--- config.mk ---
export PLATFORM = asap7
export DESIGN_NAME = byte_serial_adder
export DESIGN_NICKNAME = d
export VERILOG_FILES = /design/src/rtl/byte_adder_pkg.sv /design/src/rtl/adder8bit.sv /design/src/rtl/byte_serial_adder.sv
export SDC_FILE = /design/constraint.sdc
export NUM_CORES = 1
export LEC_CHECK = 0
export ABC_AREA = 1
export BUFFER_PORTS_ARGS = -buffer_cell BUFx2_ASAP7_75t_R
export CAP_MARGIN = 20
export CORE_MARGIN = 1.2
export CORE_UTILIZATION = 45
export CORNER = TC
export DETAILED_ROUTE_END_ITERATION = 10
export PLACE_DENSITY_LB_ADDON = 0.1
export SETUP_SLACK_MARGIN = 2.0
export SLEW_MARGIN = 20
export SYNTH_ARGS = -nofsm -noshare
export SYNTH_HDL_FRONTEND = slang
export SYNTH_HIERARCHICAL = 1
export SYNTH_MINIMUM_KEEP_SIZE = 0
export SYNTH_SLANG_ARGS = --single-unit
--- constraint.sdc ---
# times in ps, capacitances in fF
create_clock -name clk -period 791 [get_ports clk]
set_clock_uncertainty 15 [all_clocks]
set_input_delay 79.1 -clock clk [delete_from_list [all_inputs] [get_ports clk]]
set_output_delay 79.1 -clock clk [all_outputs]
set_load 2 [all_outputs]
--- src/rtl/byte_adder_pkg.sv ---
// Shared definitions for the byte-serial multi-precision adder.
//   BYTE_W  : width of one operand/sum byte
//   state_t : sequencer states (IDLE = byte 0 expected, RUN = mid-word)
//   idx_w() : width of the byte index register for a given word size
package byte_adder_pkg;

   localparam int BYTE_W = 8;

   typedef enum logic {
      IDLE = 1'b0,
      RUN  = 1'b1
   } state_t;

   // Clamped to 1 so that a degenerate word size never yields a zero-width index.
   function automatic int idx_w(input int nbytes);
      return (nbytes <= 2) ? 1 : $clog2(nbytes);
   endfunction

endpackage

--- src/rtl/adder8bit.sv ---
// 8-bit ripple-carry adder.
//   a, b : operand bytes
//   cin  : carry into bit 0
//   sum  : 8-bit sum
//   cout : carry out of bit 7
module adder8bit
   import byte_adder_pkg::*;
(
   input  logic [BYTE_W-1:0] a,
   input  logic [BYTE_W-1:0] b,
   input  logic              cin,
   output logic [BYTE_W-1:0] sum,
   output logic              cout
);

   always_comb begin
      logic c;
      c   = cin;
      sum = '0;
      for (int i = 0; i < BYTE_W; i++) begin
         sum[i] = a[i] ^ b[i] ^ c;
         c      = (a[i] & b[i]) | (c & (a[i] ^ b[i]));
      end
      cout = c;
   end

endmodule

--- src/rtl/byte_serial_adder.sv ---
// Byte-serial multi-precision adder sequencer.
// Operands arrive LSB byte first as (in_a, in_b) pairs; each pair goes through
// adder8bit with the carry chained between bytes in a register. Results leave
// through a one-entry output register with a final word carry.
//   clk, rst_n          : clock, asynchronous active-low reset
//   clr                 : synchronous abort of the current word and pending output
//   in_valid/in_ready   : input handshake; in_a, in_b operand bytes
//   in_cin              : word carry-in, used only on byte 0
//   out_valid/out_ready : output handshake; out_sum sum byte
//   out_last            : sum byte is byte NBYTES-1
//   out_cout            : word carry-out, only non-zero with out_last
//   out_ovf             : two's-complement word overflow (only with OVERFLOW_EN)
// Build option: define OVERFLOW_EN to add the out_ovf port and its logic.
module byte_serial_adder
   import byte_adder_pkg::*;
#(
   parameter int NBYTES = 4
) (
   input  logic              clk,
   input  logic              rst_n,
   input  logic              clr,
   input  logic              in_valid,
   output logic              in_ready,
   input  logic [BYTE_W-1:0] in_a,
   input  logic [BYTE_W-1:0] in_b,
   input  logic              in_cin,
   output logic              out_valid,
   input  logic              out_ready,
   output logic [BYTE_W-1:0] out_sum,
   output logic              out_last,
`ifdef OVERFLOW_EN
   output logic              out_ovf,
`endif
   output logic              out_cout
);

   localparam int            IW       = idx_w(NBYTES);
   localparam logic [IW-1:0] LAST_IDX = IW'(NBYTES - 1);

   state_t            state_q, state_d;
   logic [IW-1:0]     idx_q, idx_d;
   logic              carry_q;
   logic              in_fire, out_fire, is_last, add_cin, add_cout;
   logic [BYTE_W-1:0] add_sum;

   // One-entry output register: a new byte may enter whenever the register
   // is empty or is being drained this same cycle.
   assign in_ready = !out_valid || out_ready;
   // clr discards any input presented in its cycle.
   assign in_fire  = in_valid && in_ready && !clr;
   assign out_fire = out_valid && out_ready;
   assign is_last  = (idx_q == LAST_IDX);
   // Byte 0 always takes the word carry-in, so no carry leaks across words.
   assign add_cin  = (state_q == IDLE) ? in_cin : carry_q;

   adder8bit u_add (
      .a    (in_a),
      .b    (in_b),
      .cin  (add_cin),
      .sum  (add_sum),
      .cout (add_cout)
   );

   always_comb begin
      state_d = state_q;
      idx_d   = idx_q;
      if (clr) begin
         state_d = IDLE;
         idx_d   = '0;
      end else if (in_fire) begin
         idx_d = is_last ? '0 : idx_q + IW'(1);
         case (state_q)
            IDLE:    state_d = is_last ? IDLE : RUN;
            RUN:     state_d = is_last ? IDLE : RUN;
            default: state_d = IDLE;
         endcase
      end
   end

   always_ff @(posedge clk or negedge rst_n) begin
      if (!rst_n) begin
         state_q <= IDLE;
         idx_q   <= '0;
      end else begin
         state_q <= state_d;
         idx_q   <= idx_d;
      end
   end

   always_ff @(posedge clk or negedge rst_n) begin
      if (!rst_n) begin
         carry_q   <= 1'b0;
         out_valid <= 1'b0;
         out_sum   <= '0;
         out_last  <= 1'b0;
         out_cout  <= 1'b0;
      end else if (clr) begin
         carry_q   <= 1'b0;
         out_valid <= 1'b0;
         out_last  <= 1'b0;
         out_cout  <= 1'b0;
      end else if (in_fire) begin
         carry_q   <= add_cout;
         out_valid <= 1'b1;
         out_sum   <= add_sum;
         out_last  <= is_last;
         out_cout  <= is_last & add_cout;
      end else if (out_fire) begin
         out_valid <= 1'b0;
      end
   end

`ifdef OVERFLOW_EN
   // Signed overflow: operands share a sign bit but the top sum byte does not.
   always_ff @(posedge clk or negedge rst_n) begin
      if (!rst_n) begin
         out_ovf <= 1'b0;
      end else if (clr) begin
         out_ovf <= 1'b0;
      end else if (in_fire) begin
         out_ovf <= is_last && (in_a[BYTE_W-1] == in_b[BYTE_W-1]) &&
                    (add_sum[BYTE_W-1] != in_a[BYTE_W-1]);
      end
   end
`endif

endmodule

--- asap7_excerpts/config.mk ---
# Some lines of asap7/config.mk
# A value set with ?= is a default, which the design's own settings replace.
export DONT_USE_CELLS          = *x1p*_ASAP7* *xp*_ASAP7*
export DONT_USE_CELLS          += SDF* ICG*
export IO_PLACER_H             ?= M4
export IO_PLACER_V             ?= M5
export MIN_ROUTING_LAYER       ?= M2
export MIN_CLK_ROUTING_LAYER   ?= M4
export MAX_ROUTING_LAYER       ?= M7
--- asap7_excerpts/tech.lef ---
# Some lines of asap7/lef/asap7_tech_1x_201209.lef
LAYER M1
  TYPE ROUTING ;
  DIRECTION VERTICAL ;
  PITCH 0.036 ;
  WIDTH 0.018 ;
END M1
LAYER M2
  TYPE ROUTING ;
  DIRECTION HORIZONTAL ;
  WIDTH 0.018 ;
  PITCH 0.045 0.036 ;
END M2
LAYER M3
  TYPE ROUTING ;
  DIRECTION VERTICAL ;
  PITCH 0.036 ;
  WIDTH 0.018 ;
END M3
LAYER M4
  TYPE ROUTING ;
  DIRECTION HORIZONTAL ;
  PITCH 0.048 ;
  WIDTH 0.024 ;
END M4
LAYER M5
  TYPE ROUTING ;
  DIRECTION VERTICAL ;
  PITCH 0.048 ;
  WIDTH 0.024 ;
END M5
LAYER M6
  TYPE ROUTING ;
  DIRECTION HORIZONTAL ;
  PITCH 0.064 ;
  WIDTH 0.032 ;
END M6
LAYER M7
  TYPE ROUTING ;
  DIRECTION VERTICAL ;
  PITCH 0.064 ;
  WIDTH 0.032 ;
  TYPE ROUTING ;
  DIRECTION VERTICAL ;
END M7
# Some lines of asap7/lef/asap7sc7p5t_28_R_1x_220121a.lef
SITE asap7sc7p5t
  CLASS CORE ;
  SIZE 0.054 BY 0.270 ;
END asap7sc7p5t
--- asap7_excerpts/setRC.tcl ---
# Some lines of asap7/setRC.tcl
# Resistance in kohm and capacitance in fF, per um of wire. Final timing uses extracted values instead.
set_layer_rc -layer M2 -resistance 4.62311E-02 -capacitance 1.84542E-01
set_layer_rc -layer M3 -resistance 3.63251E-02 -capacitance 1.53955E-01
set_layer_rc -layer M4 -resistance 2.03083E-02 -capacitance 1.89434E-01
set_layer_rc -layer M5 -resistance 1.93005E-02 -capacitance 1.71593E-01
set_layer_rc -layer M6 -resistance 1.18619E-02 -capacitance 1.76146E-01
set_layer_rc -layer M7 -resistance 1.25311E-02 -capacitance 1.47030E-01
set_wire_rc -signal -resistance 3.23151E-02 -capacitance 1.73323E-01
set_wire_rc -clock -resistance 5.13971E-02 -capacitance 1.44549E-01
--- asap7_excerpts/cells.lib ---
/* Excerpt of the cell library that the flow read, with its values unchanged. It holds, for a
   selection of cell families, the type with the most instances after synthesis (run 1). It also
   covers part of the worst setup path after synthesis (run 1). Some of that path's arcs have their
   delay table, with only the index points near the path's slews and loads. Of an arc's conditions,
   only those that set its delay on the path are kept. The other tables are samples, cut to their
   first index points. All files have the units and conditions of the first. Everything else is left
   out. */
/* asap7/lib/NLDM/asap7sc7p5t_AO_RVT_TT_nldm_211120.lib.gz */
library (asap7sc7p5t_AO_RVT_TT_nldm_211120) {
  delay_model : table_lookup;
  capacitive_load_unit (1,ff);
  leakage_power_unit : "1pW";
  time_unit : "1ps";
  voltage_unit : "1V";
  input_threshold_pct_fall : 50;
  input_threshold_pct_rise : 50;
  nom_temperature : 25;
  nom_voltage : 0.7;
  output_threshold_pct_fall : 50;
  output_threshold_pct_rise : 50;
  slew_lower_threshold_pct_fall : 10;
  slew_lower_threshold_pct_rise : 10;
  slew_upper_threshold_pct_fall : 90;
  slew_upper_threshold_pct_rise : 90;
  operating_conditions (PVT_0P7V_25C) {
    process : 1;
    temperature : 25;
    voltage : 0.7;
  }
  lu_table_template (delay_template_7x7_x1) {
    variable_1 : input_net_transition;
    variable_2 : total_output_net_capacitance;
  }
  cell (AO21x1_ASAP7_75t_R) {
    area : 0.08748;
    pin (Y) {
      direction : output;
      function : "(A1 * A2) + (B)";
      max_capacitance : 46.08;
      timing () {
        related_pin : "B";
        timing_sense : positive_unate;
        timing_type : combinational;
        when : "(!A1 * A2)";
        cell_fall (delay_template_7x7_x1) {
          index_1 ("5, 10, 20, 40");
          index_2 ("1.44, 2.88, 5.76");
          values ( \
            "23.8612, 29.1279, 38.7999", \
            "25.1099, 30.3734, 40.0511", \
            "27.6486, 32.9208, 42.6057", \
            "32.0751, 37.433, 47.1668" \
          );
        }
      }
    }
    pin (A1) {
      direction : input;
      capacitance : 0.556025;
    }
    pin (A2) {
      direction : input;
      capacitance : 0.57002;
    }
    pin (B) {
      direction : input;
      capacitance : 0.570737;
    }
  }
}
/* asap7/lib/NLDM/asap7sc7p5t_INVBUF_RVT_TT_nldm_220122.lib.gz */
library (asap7sc7p5t_INVBUF_RVT_TT_nldm_211120) {
  lu_table_template (delay_template_7x7_x1) {
    variable_1 : input_net_transition;
    variable_2 : total_output_net_capacitance;
  }
  cell (INVx1_ASAP7_75t_R) {
    area : 0.04374;
    leakage_power () {
      value : 51.1588;
    }
    pin (Y) {
      direction : output;
      function : "!A";
      max_capacitance : 46.08;
      timing () {
        related_pin : "A";
        timing_sense : negative_unate;
        timing_type : combinational;
        cell_fall (delay_template_7x7_x1) {
          index_1 ("10, 20, 40");
          index_2 ("0.72, 1.44");
          values ( \
            "7.71302, 10.1596", \
            "10.1061, 13.3743", \
            "13.269, 17.8226" \
          );
        }
      }
    }
    pin (A) {
      direction : input;
      capacitance : 0.619928;
    }
  }
  cell (INVx3_ASAP7_75t_R) {
    area : 0.0729;
    pin (Y) {
      direction : output;
      function : "!A";
      max_capacitance : 92.16;
      timing () {
        related_pin : "A";
        timing_sense : negative_unate;
        timing_type : combinational;
        cell_rise (delay_template_7x7_x1) {
          index_1 ("20, 40, 80, 160");
          index_2 ("1.44, 2.88");
          values ( \
            "9.74644, 12.6132", \
            "12.9711, 17.0825", \
            "17.4145, 23.0968", \
            "23.4806, 31.1677" \
          );
        }
      }
    }
    pin (A) {
      direction : input;
      capacitance : 1.76686;
    }
  }
}
/* asap7/lib/NLDM/asap7sc7p5t_OA_RVT_TT_nldm_211120.lib.gz */
library (asap7sc7p5t_OA_RVT_TT_nldm_211120) {
  lu_table_template (delay_template_7x7_x1) {
    variable_1 : input_net_transition;
    variable_2 : total_output_net_capacitance;
  }
  cell (OAI21x1_ASAP7_75t_R) {
    area : 0.11664;
    pin (Y) {
      direction : output;
      function : "(!A1 * !A2) + (!B)";
      max_capacitance : 46.08;
      timing () {
        related_pin : "A1";
        timing_sense : negative_unate;
        timing_type : combinational;
        cell_rise (delay_template_7x7_x1) {
          index_1 ("5, 10, 20, 40");
          index_2 ("0.72, 1.44, 2.88");
          values ( \
            "10.3316, 13.1814, 18.8372", \
            "11.8486, 14.727, 20.4185", \
            "14.9952, 18.023, 23.7343", \
            "19.4931, 23.4895, 30.292" \
          );
        }
      }
    }
    pin (A1) {
      direction : input;
      capacitance : 1.1124;
    }
    pin (A2) {
      direction : input;
      capacitance : 0.952497;
    }
    pin (B) {
      direction : input;
      capacitance : 1.25069;
    }
  }
}
/* asap7/lib/NLDM/asap7sc7p5t_SEQ_RVT_TT_nldm_220123.lib */
library (asap7sc7p5t_SEQ_RVT_TT_nldm_220123) {
  lu_table_template (delay_template_7x7) {
    variable_1 : input_net_transition;
    variable_2 : total_output_net_capacitance;
  }
  power_lut_template (passive_power_template_7x1) {
    variable_1 : input_transition_time;
  }
  cell (DFFASRHQNx1_ASAP7_75t_R) {
    area : 0.37908;
    leakage_power () {
      value : 288.555;
    }
    pin (QN) {
      direction : output;
      function : "IQN";
      max_capacitance : 46.08;
      timing () {
        related_pin : "CLK";
        timing_sense : non_unate;
        timing_type : rising_edge;
        cell_rise (delay_template_7x7) {
          index_1 ("5, 10");
          index_2 ("1.44, 2.88");
          values ( \
            "56.4726, 65.0016", \
            "58.1956, 66.7304" \
          );
        }
      }
    }
    pin (CLK) {
      direction : input;
      capacitance : 0.462899;
      internal_power () {
        when : "(!D * !RESETN * !SETN * !QN)";
        rise_power (passive_power_template_7x1) {
          index_1 ("5, 10, 20");
          values ( \
            "0.267014, 0.264108, 0.259228" \
          );
        }
      }
    }
    pin (D) {
      direction : input;
      capacitance : 0.561679;
    }
    pin (RESETN) {
      direction : input;
      capacitance : 0.73979;
    }
    pin (SETN) {
      direction : input;
      capacitance : 1.07945;
    }
    ff (IQN,IQNN) {
      clear : "!SETN";
      clocked_on : "CLK";
      next_state : "!D";
      preset : "!RESETN";
    }
  }
}
/* asap7/lib/NLDM/asap7sc7p5t_SIMPLE_RVT_TT_nldm_211120.lib.gz */
library (asap7sc7p5t_SIMPLE_RVT_TT_nldm_211120) {
  lu_table_template (delay_template_7x7_x1) {
    variable_1 : input_net_transition;
    variable_2 : total_output_net_capacitance;
  }
  cell (FAx1_ASAP7_75t_R) {
    area : 0.20412;
    pin (CON) {
      direction : output;
      function : "(!A * !B) + (!A * !CI) + (!B * !CI)";
      max_capacitance : 46.08;
      timing () {
        related_pin : "CI";
        timing_sense : negative_unate;
        timing_type : combinational;
        when : "(!A * B)";
        cell_rise (delay_template_7x7_x1) {
          index_1 ("5, 10, 20, 40");
          index_2 ("1.44, 2.88");
          values ( \
            "24.3588, 35.7799", \
            "25.8776, 37.3081", \
            "28.9828, 40.3977", \
            "35.5839, 47.0042" \
          );
        }
      }
    }
    pin (SN) {
      direction : output;
      function : "(A * B * !CI) + (A * !B * CI) + (!A * B * CI) + (!A * !B * !CI)";
      max_capacitance : 46.08;
    }
    pin (A) {
      direction : input;
      capacitance : 1.82696;
    }
    pin (B) {
      direction : input;
      capacitance : 1.99671;
    }
    pin (CI) {
      direction : input;
      capacitance : 1.49446;
    }
  }
  cell (NAND2x1_ASAP7_75t_R) {
    area : 0.08748;
    leakage_power () {
      value : 91.2355;
    }
    pin (Y) {
      direction : output;
      function : "(!A) + (!B)";
      max_capacitance : 46.08;
    }
    pin (A) {
      direction : input;
      capacitance : 0.990183;
    }
    pin (B) {
      direction : input;
      capacitance : 0.990331;
    }
  }
  cell (NOR2x1_ASAP7_75t_R) {
    area : 0.08748;
    pin (Y) {
      direction : output;
      function : "(!A * !B)";
      max_capacitance : 46.08;
      timing () {
        related_pin : "A";
        timing_sense : negative_unate;
        timing_type : combinational;
        cell_fall (delay_template_7x7_x1) {
          index_1 ("10, 20, 40");
          index_2 ("0.72, 1.44");
          values ( \
            "10.4794, 12.9493", \
            "13.661, 16.4268", \
            "18.1092, 21.9899" \
          );
        }
      }
    }
    pin (A) {
      direction : input;
      capacitance : 1.00136;
    }
    pin (B) {
      direction : input;
      capacitance : 1.01718;
    }
  }
}
After elaboration in Yosys (flattened, before gate mapping)

Cells that the tools add are included.

Add/sub/neg operators: 1
Multiply operators: 0
Div/mod/pow operators: 0
Magnitude comparators: 0
Eq/ne operators: 1
Shifts and indexed selects: 0
Muxes and demuxes: 16
Bitwise operators: 42
Reductions and logical operators: 9

Operator list:

| cell                                        | number |
|---|---|
| bitwise AND 1 bit                           | 17 |
| XOR 1 bit                                   | 16 |
| two-way mux 1 bit                           | 13 |
| OR 1 bit                                    | 8 |
| two-way mux 2 bit                           | 3 |
| logical AND 1 bit                           | 3 |
| nonzero test 3 bit                          | 1 |
| adder 2 x 1 -> 2 bit, second input constant | 1 |
| == test 2 bit, second input constant        | 1 |
| logical NOT 1 bit                           | 2 |
| AND reduction 2 bit                         | 1 |
| nonzero test 2 bit                          | 1 |
| logical OR 1 bit                            | 1 |
| inverter 1 bit                              | 1 |

Register bits after elaboration: 15
Bits in latches: 0
Memory bits (writable): 0
Bits in read-only memories: 0
Input bits: 22
Output and inout port bits: 12
Logic and storage cells: 76
Memories: 0

Logic depth before layout (Yosys ltp)

Gate-level depths: netlist (run 1).

Word-level depth: 20
Gate-level depth with buffers: 22
Gate-level depth less buffers: 22

Cells and area by module

Netlist (run 1), hierarchy kept.

Modules (own cells, without submodules):

| module            | times used | cells each | area an instance (sq um) | seq. area each (sq um) |
|---|---|---|---|---|
| byte_serial_adder | 1          | 85         | 11.533                   | 5.686 |
| adder8bit         | 1          | 24         | 2.799                    | 0.000 |

Worst setup path after synthesis (run 1)

Ideal clock, no wire load.

Kind: reg2reg
Start: register state_q
End: register out_sum[7]
Setup time: 22.4 ps
Arrival time: 487.8 ps
Data required time: 753.6 ps
Path slack: 265.8 ps
Cell stages (with the launch flop): 21
Path buffers: 0
Period minus slack after synthesis: 525.2 ps
Path through: DFFASRHQNx1 > NOR2x1 > AO21x1 > FAx1 > INVx3 > FAx1 > INVx3 > FAx1 > INVx3 > FAx1 > INVx3 > FAx1 > INVx3 > FAx1 > INVx3 > FAx1 > INVx3 > FAx1 > INVx3 > INVx1 > OAI21x1

Word-level cells in the longest chain between the ends: 16

RTL lines:

| element                | RTL line                 | text |
|---|---|---|
| start, declared        | byte_serial_adder.sv:40  | `state_t state_q, state_d;` |
| start signal, assigned | byte_serial_adder.sv:85  | `state_q <= state_d;` |
| two-way mux 1 bit      | byte_serial_adder.sv:54  | `assign add_cin = (state_q == IDLE) ? in_cin : carry_q;` |
| named net add_cin      | byte_serial_adder.sv:43  | `logic in_fire, out_fire, is_last, add_cin, add_cout;` |
| bitwise AND 1 bit      | adder8bit.sv:22          | `c = (a[i] & b[i]) \| (c & (a[i] ^ b[i]));` |
| OR 1 bit               | adder8bit.sv:22          |  |
| bitwise AND 1 bit      | adder8bit.sv:22          |  |
| OR 1 bit               | adder8bit.sv:22          |  |
| bitwise AND 1 bit      | adder8bit.sv:22          |  |
| OR 1 bit               | adder8bit.sv:22          |  |
| [... 2 more ...]       | --                       |  |
| bitwise AND 1 bit      | adder8bit.sv:22          |  |
| OR 1 bit               | adder8bit.sv:22          |  |
| bitwise AND 1 bit      | adder8bit.sv:22          |  |
| OR 1 bit               | adder8bit.sv:22          |  |
| bitwise AND 1 bit      | adder8bit.sv:22          |  |
| OR 1 bit               | adder8bit.sv:22          |  |
| XOR 1 bit              | adder8bit.sv:21          | `sum[i] = a[i] ^ b[i] ^ c;` |
| named net add_sum[7]   | byte_serial_adder.sv:44  | `logic [BYTE_W-1:0] add_sum;` |
| end signal, assigned   | byte_serial_adder.sv:105 | `out_sum <= add_sum;` |
| end, declared          | byte_serial_adder.sv:29  | `output logic [BYTE_W-1:0] out_sum,` |

The timed path passes the listed nets, and every way through them passes these cells.
A chain may end at the register's enable or synchronous reset.

Worst setup path in the final report (run 1)

Same ends and word-level chain as after synthesis.

Use of the excerpt's cells after synthesis (run 1)

Cells by type:

| library cell    | number | area (sq um) |
|---|---|---|
| INVx1           | 25     | 1.094 |
| INVx3           | 16     | 1.166 |
| DFFASRHQNx1     | 15     | 5.686 |
| NAND2x1         | 15     | 1.312 |
| OAI21x1         | 10     | 1.166 |
| FAx1            | 8      | 1.633 |
| NOR2x1          | 6      | 0.525 |
| AO21x1          | 1      | 0.087 |
| other types (8) | 13     | 1.662 |
| all cells       | 109    | 14.332 |

Cell delays on the worst setup path before layout (run 1)

Ideal clock, no wire load.

Kind: reg2reg
Clock arrival at the launching flip-flop: 0.0 ps

Arcs:

| library cell | timing arc | edge in and out | slew at the input (ps) | fanout | load (fF) | arc delay (ps) | arrival at the output (ps) |
|---|---|---|---|---|---|---|---|
| DFFASRHQNx1  | CLK->QN    | rise->rise      | 0.0                    | 3      | 2.73      | 62.4           | 62.4 |
| NOR2x1       | A->Y       | rise->fall      | 38.0                   | 1      | 0.57      | 16.9           | 79.2 |
| AO21x1       | B->Y       | fall->fall      | 16.2                   | 1      | 1.49      | 26.9           | 106.1 |
| FAx1         | CI->CON    | fall->rise      | 15.5                   | 1      | 1.77      | 30.2           | 136.3 |
| INVx3        | A->Y       | rise->fall      | 50.7                   | 1      | 1.49      | 11.9           | 148.2 |
| FAx1         | CI->CON    | fall->rise      | 13.5                   | 1      | 1.77      | 29.5           | 177.7 |
| INVx3        | A->Y       | rise->fall      | 50.6                   | 1      | 1.49      | 11.9           | 189.6 |
| FAx1         | CI->CON    | fall->rise      | 13.5                   | 1      | 1.77      | 29.5           | 219.2 |
| INVx3        | A->Y       | rise->fall      | 50.6                   | 1      | 1.49      | 11.9           | 231.1 |
| FAx1         | CI->CON    | fall->rise      | 13.5                   | 1      | 1.77      | 29.5           | 260.6 |
| INVx3        | A->Y       | rise->fall      | 50.6                   | 1      | 1.49      | 11.9           | 272.5 |
| FAx1         | CI->CON    | fall->rise      | 13.5                   | 1      | 1.77      | 29.5           | 302.0 |
| INVx3        | A->Y       | rise->fall      | 50.6                   | 1      | 1.49      | 11.9           | 313.9 |
| FAx1         | CI->CON    | fall->rise      | 13.5                   | 1      | 1.77      | 29.5           | 343.5 |
| INVx3        | A->Y       | rise->fall      | 50.6                   | 1      | 1.49      | 11.9           | 355.3 |
| FAx1         | CI->CON    | fall->rise      | 13.5                   | 1      | 1.77      | 29.5           | 384.9 |
| INVx3        | A->Y       | rise->fall      | 50.6                   | 1      | 1.49      | 11.9           | 396.8 |
| FAx1         | CI->SN     | fall->fall      | 13.5                   | 1      | 1.77      | 59.0           | 455.8 |
| INVx3        | A->Y       | fall->rise      | 43.3                   | 1      | 0.62      | 10.9           | 466.7 |
| INVx1        | A->Y       | rise->fall      | 12.3                   | 1      | 1.10      | 9.6            | 476.4 |
| OAI21x1      | A1->Y      | fall->rise      | 10.6                   | 1      | 0.56      | 11.4           | 487.8 |

Arrival time: 487.8 ps
Data required time: 753.6 ps
Path slack: 265.8 ps

==> impl_metrics.json, run 1 <==
{
  "fmax_mhz": 1820,
  "grt_pass1_vias": 1063,
  "antenna_left": 0,
  "clock-sinks": 15,
  "p_leak_uw": 0.0110,
  "required_ps": 802,
  "synthesis.area_um2": 14.3,
  "cts_buffers": 3,
  "start_kind": "flop",
  "cts_resized": 0,
  "synth_top_area_share_pct": 39.7,
  "dieArea_um2": 64.7,
  "die_w_um": 8.04,
  "yosysMostFrequentCell": "INVx1",
  "critPathKind": "flop to flop",
  "synth_top_area_cell": "DFFASRHQNx1",
  "path_max_fanout": 3,
  "worstSkewPairLatency_ps": 45,
  "grt_setup_unrepaired": "false",
  "vias": 960,
  "pwr-share-seq_pct": 35.2,
  "reg2regPathDepth": 20,
  "maxCapViolations": 0,
  "n_fill_cell": 183,
  "cp-end-kind": "flop",
  "gp_congestion": 0.479,
  "r2r_end": "out_sum[7]$_DFFE_PN0P_",
  "synth_comb_area_leader": "buffers and inverters",
  "areaGrowthSynthToFinish_pct": 30.3,
  "viasPerCell": 4.82,
  "cp_num_buf_inv": 9,
  "postCtsHoldBufs": 0,
  "worst_ep_arrival_time_ps": 560,
  "finalSetupViolations": 0,
  "synth-simple-area-share_pct": 15.5,
  "fin_nets": 190,
  "yosys_most_used_dff": "DFFASRHQNx1",
  "syn_inst": 109,
  "placementRows": 20,
  "slowest_stage": "DFFASRHQNx1",
  "placed_cell_area_um2": 18.3,
  "multi_input_area_um2": 5.99,
  "tns_ps": 0,
  "post_synth.cell_area_avg_um2": 0.131,
  "synth_seq_cells": 15,
  "port_buffers": 33,
  "status": "finished clean",
  "drt_iter0_markers": 6,
  "cts_htree_levels": 1,
  "io_pins": 34,
  "synthXorXnorAreaFrac_pct": 0,
  "utilization_pct": 62.2,
  "cts-root-buf": "BUFx2",
  "place_hpwl_um": 201,
  "synth_fa_ha_area_share_pct": 11.4,
  "path_delay_family": "adder cells",
  "synth_warnings": 33,
  "p_comb_share_pct": 42.9,
  "gr-total-overflow": 0,
  "yosysUniqueCellTypes": 16,
  "core_um2": 30.0,
  "drc_errors": 0,
  "regArea_um2": 5.69,
  "fin_crit_sh_pct": 69.4,
  "internal-power_uw": 46.3,
  "r2r-start": "state_q$_DFFE_PN0P_",
  "wl_per_cell_um": 1.18,
  "crit_chain": "NOR2x1 -> AO21x1 -> FAx1 -> INVx3 -> FAx1 -> INVx3 -> FAx1 -> INVx3 -> FAx1 -> INVx3 -> FAx1 -> INVx3 -> FAx1 -> INVx3 -> FAx1 -> INVx3 -> FAx1 -> INVx3 -> INVx1 -> OAI21x1",
  "synth-compound-area-share_pct": 15.0,
  "diodes": 0,
  "final_cell_area_um2": 18.7,
  "hold-worst-slack_ps": 19.9,
  "cts_setup_buffers": 0,
  "postRouteWirelength_um": 234,
  "power_uw": 77.1,
  "grt_max_degree": 20,
  "synth_async_sr_flop_share_pct": 100,
  "slew_headroom_pct": 67.3,
  "hp-class": "input pin to asynchronous set/reset pin",
  "synthTopCellsByCount": "25 x INVx1, 16 x INVx3, 15 x DFFASRHQNx1, 15 x NAND2x1, 10 x OAI21x1",
  "slowest_delay_ps": 73,
  "post-route-min-period_ps": 549,
  "dr.pass1.iters": 2,
  "reg2reg_slack_ps": 242,
  "ys_seq_area_share_pct": 39.7,
  "clock_tree.buffer_depth": 2,
  "die_y_um": 8.04,
  "powerDensity_mw_per_mm2": 4130,
  "p_sw_uw": 30.8,
  "slew_viol_final": 0,
  "start_util_pct": 47.7,
  "finalHoldViolCount": 0,
  "power_switching_share_pct": 39.9,
  "worstMarginPinSlew_ps": 105,
  "ir_worst_vdd_mv": 1.80,
  "grt_pass1_wl_um": 430,
  "drive_gt1_share_pct": 36.5,
  "clk_pin_slew_ps": 29,
  "yosys-top-cells-area": "DFFASRHQNx1 40%, FAx1 11%, NAND2x1 9.2%",
  "grt_util_all_layers_pct": 5.08,
  "pwr-share-clk_pct": 21.9,
  "cts_tree": "done"
}
metrics by stage:
stage / setup slack (ps) / instances
6_report: 242 / 199
5_1_grt: 210 / 199
4_1_cts: 237 / 199
3_5_place_dp: 233 / 195
3_3_place_gp: 236 / 195
2_1_floorplan: 266 / 123
cell usage in the layout (no fill, tap or decap):
cell         count
AND2x2           1
AO21x1           1
AOI21x1          3
BUFx10           1
BUFx2           36
DFFASRHQNx1     15
FAx1             8
INVx1           25
INVx3           16
INVx4            1
NAND2x1         15
NAND2x2          2
NOR2x1           6
OA21x2           1
OAI21x1         10
OAI22x1          3
TIEHIx1         15
cell families after synthesis:
| group | count (synthesis) |
|---|---|
| AOI/OAI and AO/OA | 18 |
| adders and majority gates | 8 |
| buffers and inverters | 43 |
| DFF | 15 |
| other | 1 |
| and+or+nand+nor | 24 |
cell type report:
cell class / instances / area share, %
multi-input cells: 50 / 32.1
flip-flops and latches: 15 / 30.4
repair buffers: 33 / 12.9
inverters: 42 / 12.6
well taps: 40 / 6.25
tie cells: 15 / 3.51
clock buffers: 4 / 2.26
sequential cells by signal (all words and copies together), names as in the netlist:
signal and flops:
out_sum 8, idx_q 2, carry_q 1, out_cout 1
out_last 1, out_valid 1, state_q 1
power by group through the flow:
| stage | logic, uW | registers (uW) | clock network (uW) |
|---|---|---|---|
| 6_report | 33.1 | 27.2 | 16.9 |
| 3_5_place_dp | 33.3 | 27.8 | 0 |
| 4_1_cts | 33.5 | 27.2 | 17.0 |
| 2_1_floorplan | 25.6 | 27.4 | 0 |
| 5_1_grt | 35.4 | 27.6 | 17.9 |
| 3_3_place_gp | 32.8 | 27.7 | 0 |
layer usage:
layer / GRT usage, % / part of all wire [%] / wire (um)
M6: 0 / 0 / 0
M4: 2.42 / 9.4 / 22
M7: 0 / 0 / 0
M2: 9.88 / 36 / 85
M3: 9.49 / 45 / 105
M5: 3.43 / 9.0 / 21
worst reg2reg max path, delay by kind of cell (launching register included):
| kind | cells | stage delay (ps) |
|---|---|---|
| and+or+nand+nor | 1 | 18 |
| adders and majority gates | 8 | 274 |
| AOI/OAI and AO/OA | 2 | 40 |
| DFF | 1 | 73 |
| buffers and inverters | 9 | 110 |
worst max path at each step:
stage                        startpoint                endpoint  slack, ps  depth (start not counted)
floorplan           state_q$_DFFE_PN0P_  out_sum[7]$_DFFE_PN0P_        266                         20
global placement                 in_cin  out_sum[7]$_DFFE_PN0P_        236                         20
detailed placement               in_cin  out_sum[7]$_DFFE_PN0P_        233                         20
CTS                 state_q$_DFFE_PN0P_  out_sum[7]$_DFFE_PN0P_        237                         20
global route        state_q$_DFFE_PN0P_  out_sum[7]$_DFFE_PN0P_        210                         20
finish              state_q$_DFFE_PN0P_  out_sum[7]$_DFFE_PN0P_        242                         20
No activity file was read; power rests on OpenSTA's default activity.
==> run 2: changes to the inputs <==
Clock period 791 ps to 510 ps, I/O delays scaled along.
==> impl_metrics.json, run 2 (same netlist as run 1, synthesis figures left out) <==
{
  "failed_checks": "negative setup slack",
  "cts_tree": "done",
  "placed_cell_area_um2": 18.4,
  "dieArea_um2": 64.7,
  "layout_common_cells": "38 x BUFx2, 22 x INVx1, 18 x INVx3",
  "top_register": "out_sum",
  "gr-total-overflow": 0,
  "port_buffers": 33,
  "reg_top3": "out_sum (8), idx_q (2)",
  "clk_pin_slew_ps": 28,
  "grt_setup_unrepaired": "true",
  "gp_congestion": 0.472,
  "cts_htree_levels": 1,
  "regArea_um2": 5.69,
  "p_leak_uw": 0.0116,
  "wl_per_cell_um": 1.13,
  "postRouteWirelength_um": 230,
  "fmax_mhz": 1860,
  "path_max_fanout": 3,
  "start_util_pct": 47.7,
  "drive_gt1_share_pct": 40.2,
  "critPathKind": "flop to flop",
  "clock_tree.buffer_depth": 2,
  "grt_max_degree": 20,
  "fin_crit_sh_pct": 105,
  "dr.pass1.iters": 3,
  "drt_iter0_markers": 5,
  "worst_ep_arrival_time_ps": 546,
  "core_um2": 30.0,
  "slew_viol_final": 0,
  "layout_commonest_cell": "BUFx2",
  "vias": 964,
  "antenna_left": 0,
  "hp-class": "input pin to asynchronous set/reset pin",
  "largest_reg_flops": 8,
  "drc_errors": 0,
  "finalSetupViolations": 2,
  "die_w_um": 8.04,
  "diodes": 0,
  "cts_buffers": 3,
  "worstMarginPinSlew_ps": 106,
  "place_hpwl_um": 195,
  "status": "finished, violations left",
  "start_kind": "flop",
  "powerDensity_mw_per_mm2": 5990,
  "grt_pass1_vias": 1038,
  "multi_input_area_um2": 5.99,
  "required_ps": 519,
  "cts-root-buf": "BUFx2",
  "io_pins": 34,
  "worstSkewPairLatency_ps": 42,
  "clock-sinks": 15,
  "cp-end-kind": "flop",
  "die_y_um": 8.04,
  "fin_nets": 195,
  "areaGrowthSynthToFinish_pct": 33.3,
  "post-route-min-period_ps": 537,
  "grt_util_all_layers_pct": 4.75,
  "maxCapViolations": 0,
  "ir_worst_vdd_mv": 2.78,
  "n_fill_cell": 169,
  "hold-worst-slack_ps": 8.36,
  "slew_headroom_pct": 66.9,
  "viasPerCell": 4.73,
  "grt_pass1_wl_um": 407,
  "placementRows": 20,
  "worst_slack_ps": -27.3,
  "final_cell_area_um2": 19.1,
  "finalHoldViolCount": 0
}
run 2: per-stage QoR:
stage | power (uW) | setup TNS (ps) | setup WS, ps | std cells | utilization [%]
2_1_floorplan | 82.2 | -17.8 | -15.2 | 123 | -
4_1_cts | 115 | -57.7 | -35.2 | 203 | 63.0
3_3_place_gp | 94.4 | -43.0 | -29.0 | 197 | 61.4
6_report | 114 | -45.5 | -27.3 | 204 | 63.6
5_1_grt | 120 | -162 | -62.4 | 204 | 63.6
3_5_place_dp | 95.2 | -52.3 | -34.8 | 197 | 61.4
run 2: worst paths after layout:
path	slack [ps]	end	from	cells after the start
min	8	out_sum[0]$_DFFE_PN0P_	rst_n	2
min in group clk	18	out_valid$_DFFE_PN0P_	in_valid	2
max in group asynchronous	449	out_sum[5]$_DFFE_PN0P_	rst_n	2
min reg2reg	41	out_last$_DFFE_PN0P_	out_last$_DFFE_PN0P_	1
max reg2reg	-27	out_sum[7]$_DFFE_PN0P_	state_q$_DFFE_PN0P_	20
max	-27	out_sum[7]$_DFFE_PN0P_	state_q$_DFFE_PN0P_	20
run 2: worst max-delay path, stage by stage, from the launching register on:
cell,delay [ps]
DFFASRHQNx1,68
NOR2x1,16
AO21x1,27
FAx1,31
INVx3,12
FAx1,30
INVx3,12
FAx1,30
INVx3,12
FAx1,30
INVx3,12
FAx1,30
INVx3,12
FAx1,30
INVx3,12
FAx1,30
INVx3,12
FAx1,60
INVx3,16
INVx3,8
OAI21x1,11
run 2: metal layers:
layer  share of wire, %  wire, um  track usage (%)
M2                   34        78             9.96
M3                   45       104             8.44
M4                   13        30             2.79
M5                  7.8        18             2.41
M6                    0         0                0
M7                    0         0                0
run 2: report_power, final:
group          leakage (uW)  switching, uW  internal, uW  total [uW]
clock network      0.000273           10.8          7.99        18.7
logic               0.00888           31.5          22.2        53.7
registers           0.00245           4.84          37.2        42.0
run 2: area by class of cell:
| type | instances | area share [%] |
|---|---|---|
| Tie cell | 15 | 3.44 |
| Multi-Input combinational cell | 50 | 31.4 |
| Sequential cell | 15 | 29.8 |
| Clock buffer | 4 | 1.53 |
| Tap cell | 40 | 6.11 |
| Inverter | 42 | 12.7 |
| Timing Repair Buffer | 38 | 15.1 |
run 2: what timing repair did:
item,in CTS,in global routing
gates resized for setup,1,4
hold buffers,1,0
pin swaps,0,1
endpoints found under the hold margin,15,0
setup buffers,1,1
setup endpoints to repair,2,4
==> run 3: changes to the inputs <==
Settings changed: CORE_UTILIZATION 45 to 50.
==> impl_metrics.json, run 3 (same netlist as run 1, synthesis figures left out) <==
{
  "port_buffers": 33,
  "worstMarginPinSlew_ps": 105,
  "cts_htree_levels": 1,
  "grt_setup_unrepaired": "true",
  "p_sw_uw": 47.1,
  "clock-sinks": 15,
  "gp_congestion": 0.452,
  "antenna_left": 0,
  "worst_ep_arrival_time_ps": 549,
  "io_pins": 34,
  "hp-class": "input pin to asynchronous set/reset pin",
  "p_comb_share_pct": 46.8,
  "place_hpwl_um": 199,
  "core_um2": 27.1,
  "slowest_delay_ps": 68,
  "start_kind": "flop",
  "slew_viol_final": 0,
  "powerDensity_mw_per_mm2": 6010,
  "die_y_um": 7.75,
  "reg2regPathDepth": 20,
  "fmax_mhz": 1860,
  "r2r_end": "out_sum[7]$_DFFE_PN0P_",
  "post-route-min-period_ps": 539,
  "layout_common_cells": "38 x BUFx2, 22 x INVx1, 18 x INVx3",
  "drc_errors": 0,
  "cts-root-buf": "BUFx2",
  "internal-power_uw": 66.9,
  "top_register": "out_sum",
  "clock_tree.buffer_depth": 2,
  "pwr-share-seq_pct": 36.8,
  "reg_top3": "out_sum (8), idx_q (2)",
  "worstSkewPairLatency_ps": 43,
  "wl_per_cell_um": 1.15,
  "grt_max_degree": 20,
  "ir_worst_vdd_mv": 2.79,
  "grt_util_all_layers_pct": 5.40,
  "gr-total-overflow": 0,
  "finalHoldViolCount": 0,
  "failed_checks": "negative setup slack",
  "n_fill_cell": 164,
  "r2r-start": "state_q$_DFFE_PN0P_",
  "viasPerCell": 4.74,
  "path_common_cell": "INVx3",
  "crit_end": "out_sum[7]$_DFFE_PN0P_",
  "fin_nets": 194,
  "grt_pass1_vias": 984,
  "cts_buffers": 3,
  "dieArea_um2": 60.1,
  "drive_gt1_share_pct": 39.9,
  "placed_cell_area_um2": 18.4,
  "vias": 952,
  "p_leak_uw": 0.0115,
  "drt_iter0_markers": 26,
  "start_util_pct": 52.8,
  "hold-worst-slack_ps": 8.35,
  "required_ps": 520,
  "pwr-share-clk_pct": 16.4,
  "crit_chain": "NOR2x1 -> AO21x1 -> FAx1 -> INVx3 -> FAx1 -> INVx3 -> FAx1 -> INVx3 -> FAx1 -> INVx3 -> FAx1 -> INVx3 -> FAx1 -> INVx3 -> FAx1 -> INVx3 -> FAx1 -> INVx3 -> INVx3 -> OAI21x1",
  "finalSetupViolations": 2,
  "dr.pass1.iters": 2,
  "wl_m3_um": 105,
  "power_switching_share_pct": 41.3,
  "critPathKind": "flop to flop",
  "multi_input_area_um2": 5.99,
  "status": "finished, violations left",
  "largest_reg_flops": 8,
  "final_cell_area_um2": 19.0,
  "cp-startpoint": "state_q$_DFFE_PN0P_",
  "slowest_stage": "DFFASRHQNx1",
  "areaGrowthSynthToFinish_pct": 32.2,
  "path_max_fanout": 3,
  "worst_slack_ps": -29.0,
  "wl_m2_um": 78,
  "die_w_um": 7.75,
  "regArea_um2": 5.69,
  "placementRows": 19,
  "m4_wirelength_um": 29,
  "reg2reg_slack_ps": -29,
  "slew_headroom_pct": 67.3,
  "clk_pin_slew_ps": 27,
  "postRouteWirelength_um": 232,
  "utilization_pct": 69.8,
  "layout_commonest_cell": "BUFx2",
  "maxCapViolations": 0,
  "grt_pass1_wl_um": 405,
  "diodes": 0,
  "cts_tree": "done",
  "cp-end-kind": "flop",
  "fin_crit_sh_pct": 106
}
[run 3: cell types whose count changed in the layout (fill, tap and decap cells not counted), sizes merged]
cell | before | now
BUF | 42 | 41
[run 3: per-layer routing]
layer,track usage [%],share of wire [%],vias up
M1,-,-,380
M2,11.2,34,493
M3,9.88,45,60
M4,2.50,13,19
M5,3.28,8.2,0
M6,0,0,0
M7,0,0,-
[run 3: power by group through the flow]
stage / combinational [uW] / clock, uW / sequential [uW]
after global routing: 56.9 / 20.2 / 42.7
after floorplan: 39.7 / 0 / 42.5
after detailed placement: 52.4 / 0 / 42.9
final: 53.3 / 18.7 / 42.0
after CTS: 53.5 / 19.0 / 42.0
after global placement: 51.6 / 0 / 42.8
[run 3: how the worst min path moves through the flow]
stage,start,endpoint,slack (ps),cells after the start
detailed placement,out_last$_DFFE_PN0P_,out_last$_DFFE_PN0P_,42,1
floorplan,rst_n,carry_q$_DFFE_PN0P_,15,0
global placement,out_last$_DFFE_PN0P_,out_last$_DFFE_PN0P_,41,1
global route,rst_n,out_valid$_DFFE_PN0P_,9,2
CTS,rst_n,out_valid$_DFFE_PN0P_,9,2
finish,rst_n,out_valid$_DFFE_PN0P_,8,2
[run 3: what timing repair did]
action	CTS	global route
endpoints found under the hold margin	15	0
hold buffers	1	0
setup buffers	1	0
endpoints found under the setup margin	2	4
resized for setup	2	3
[run 3: final cells by class]
cell class	count	area share (%)
Tap cell	38	5.85
Timing Repair Buffer	37	14.8
Clock buffer	4	1.54
Sequential cell	15	30.0
Inverter	42	12.8
Multi-Input combinational cell	50	31.6
Tie cell	15	3.46
[run 3: critical path, delay by kind of cell (launching register included)]
family	cells	cell delay [ps]
buffers and inverters	9	110
AO/OA/AOI/OAI	2	38
adder cells (fa/ha/maj)	8	274
flip-flops	1	68
AND/OR/NAND/NOR	1	16
[run 3: per-stage QoR]
step                setup WS, ps  TNS [ps]  total power, uW  cells
detailed placement         -35.3     -51.7             95.3    195
floorplan                  -15.2     -17.8             82.2    123
global route               -57.5      -135              120    201
CTS                        -36.3     -64.5              114    201
finish                     -29.0     -46.3              114    201
global placement           -27.5     -38.5             94.4    195
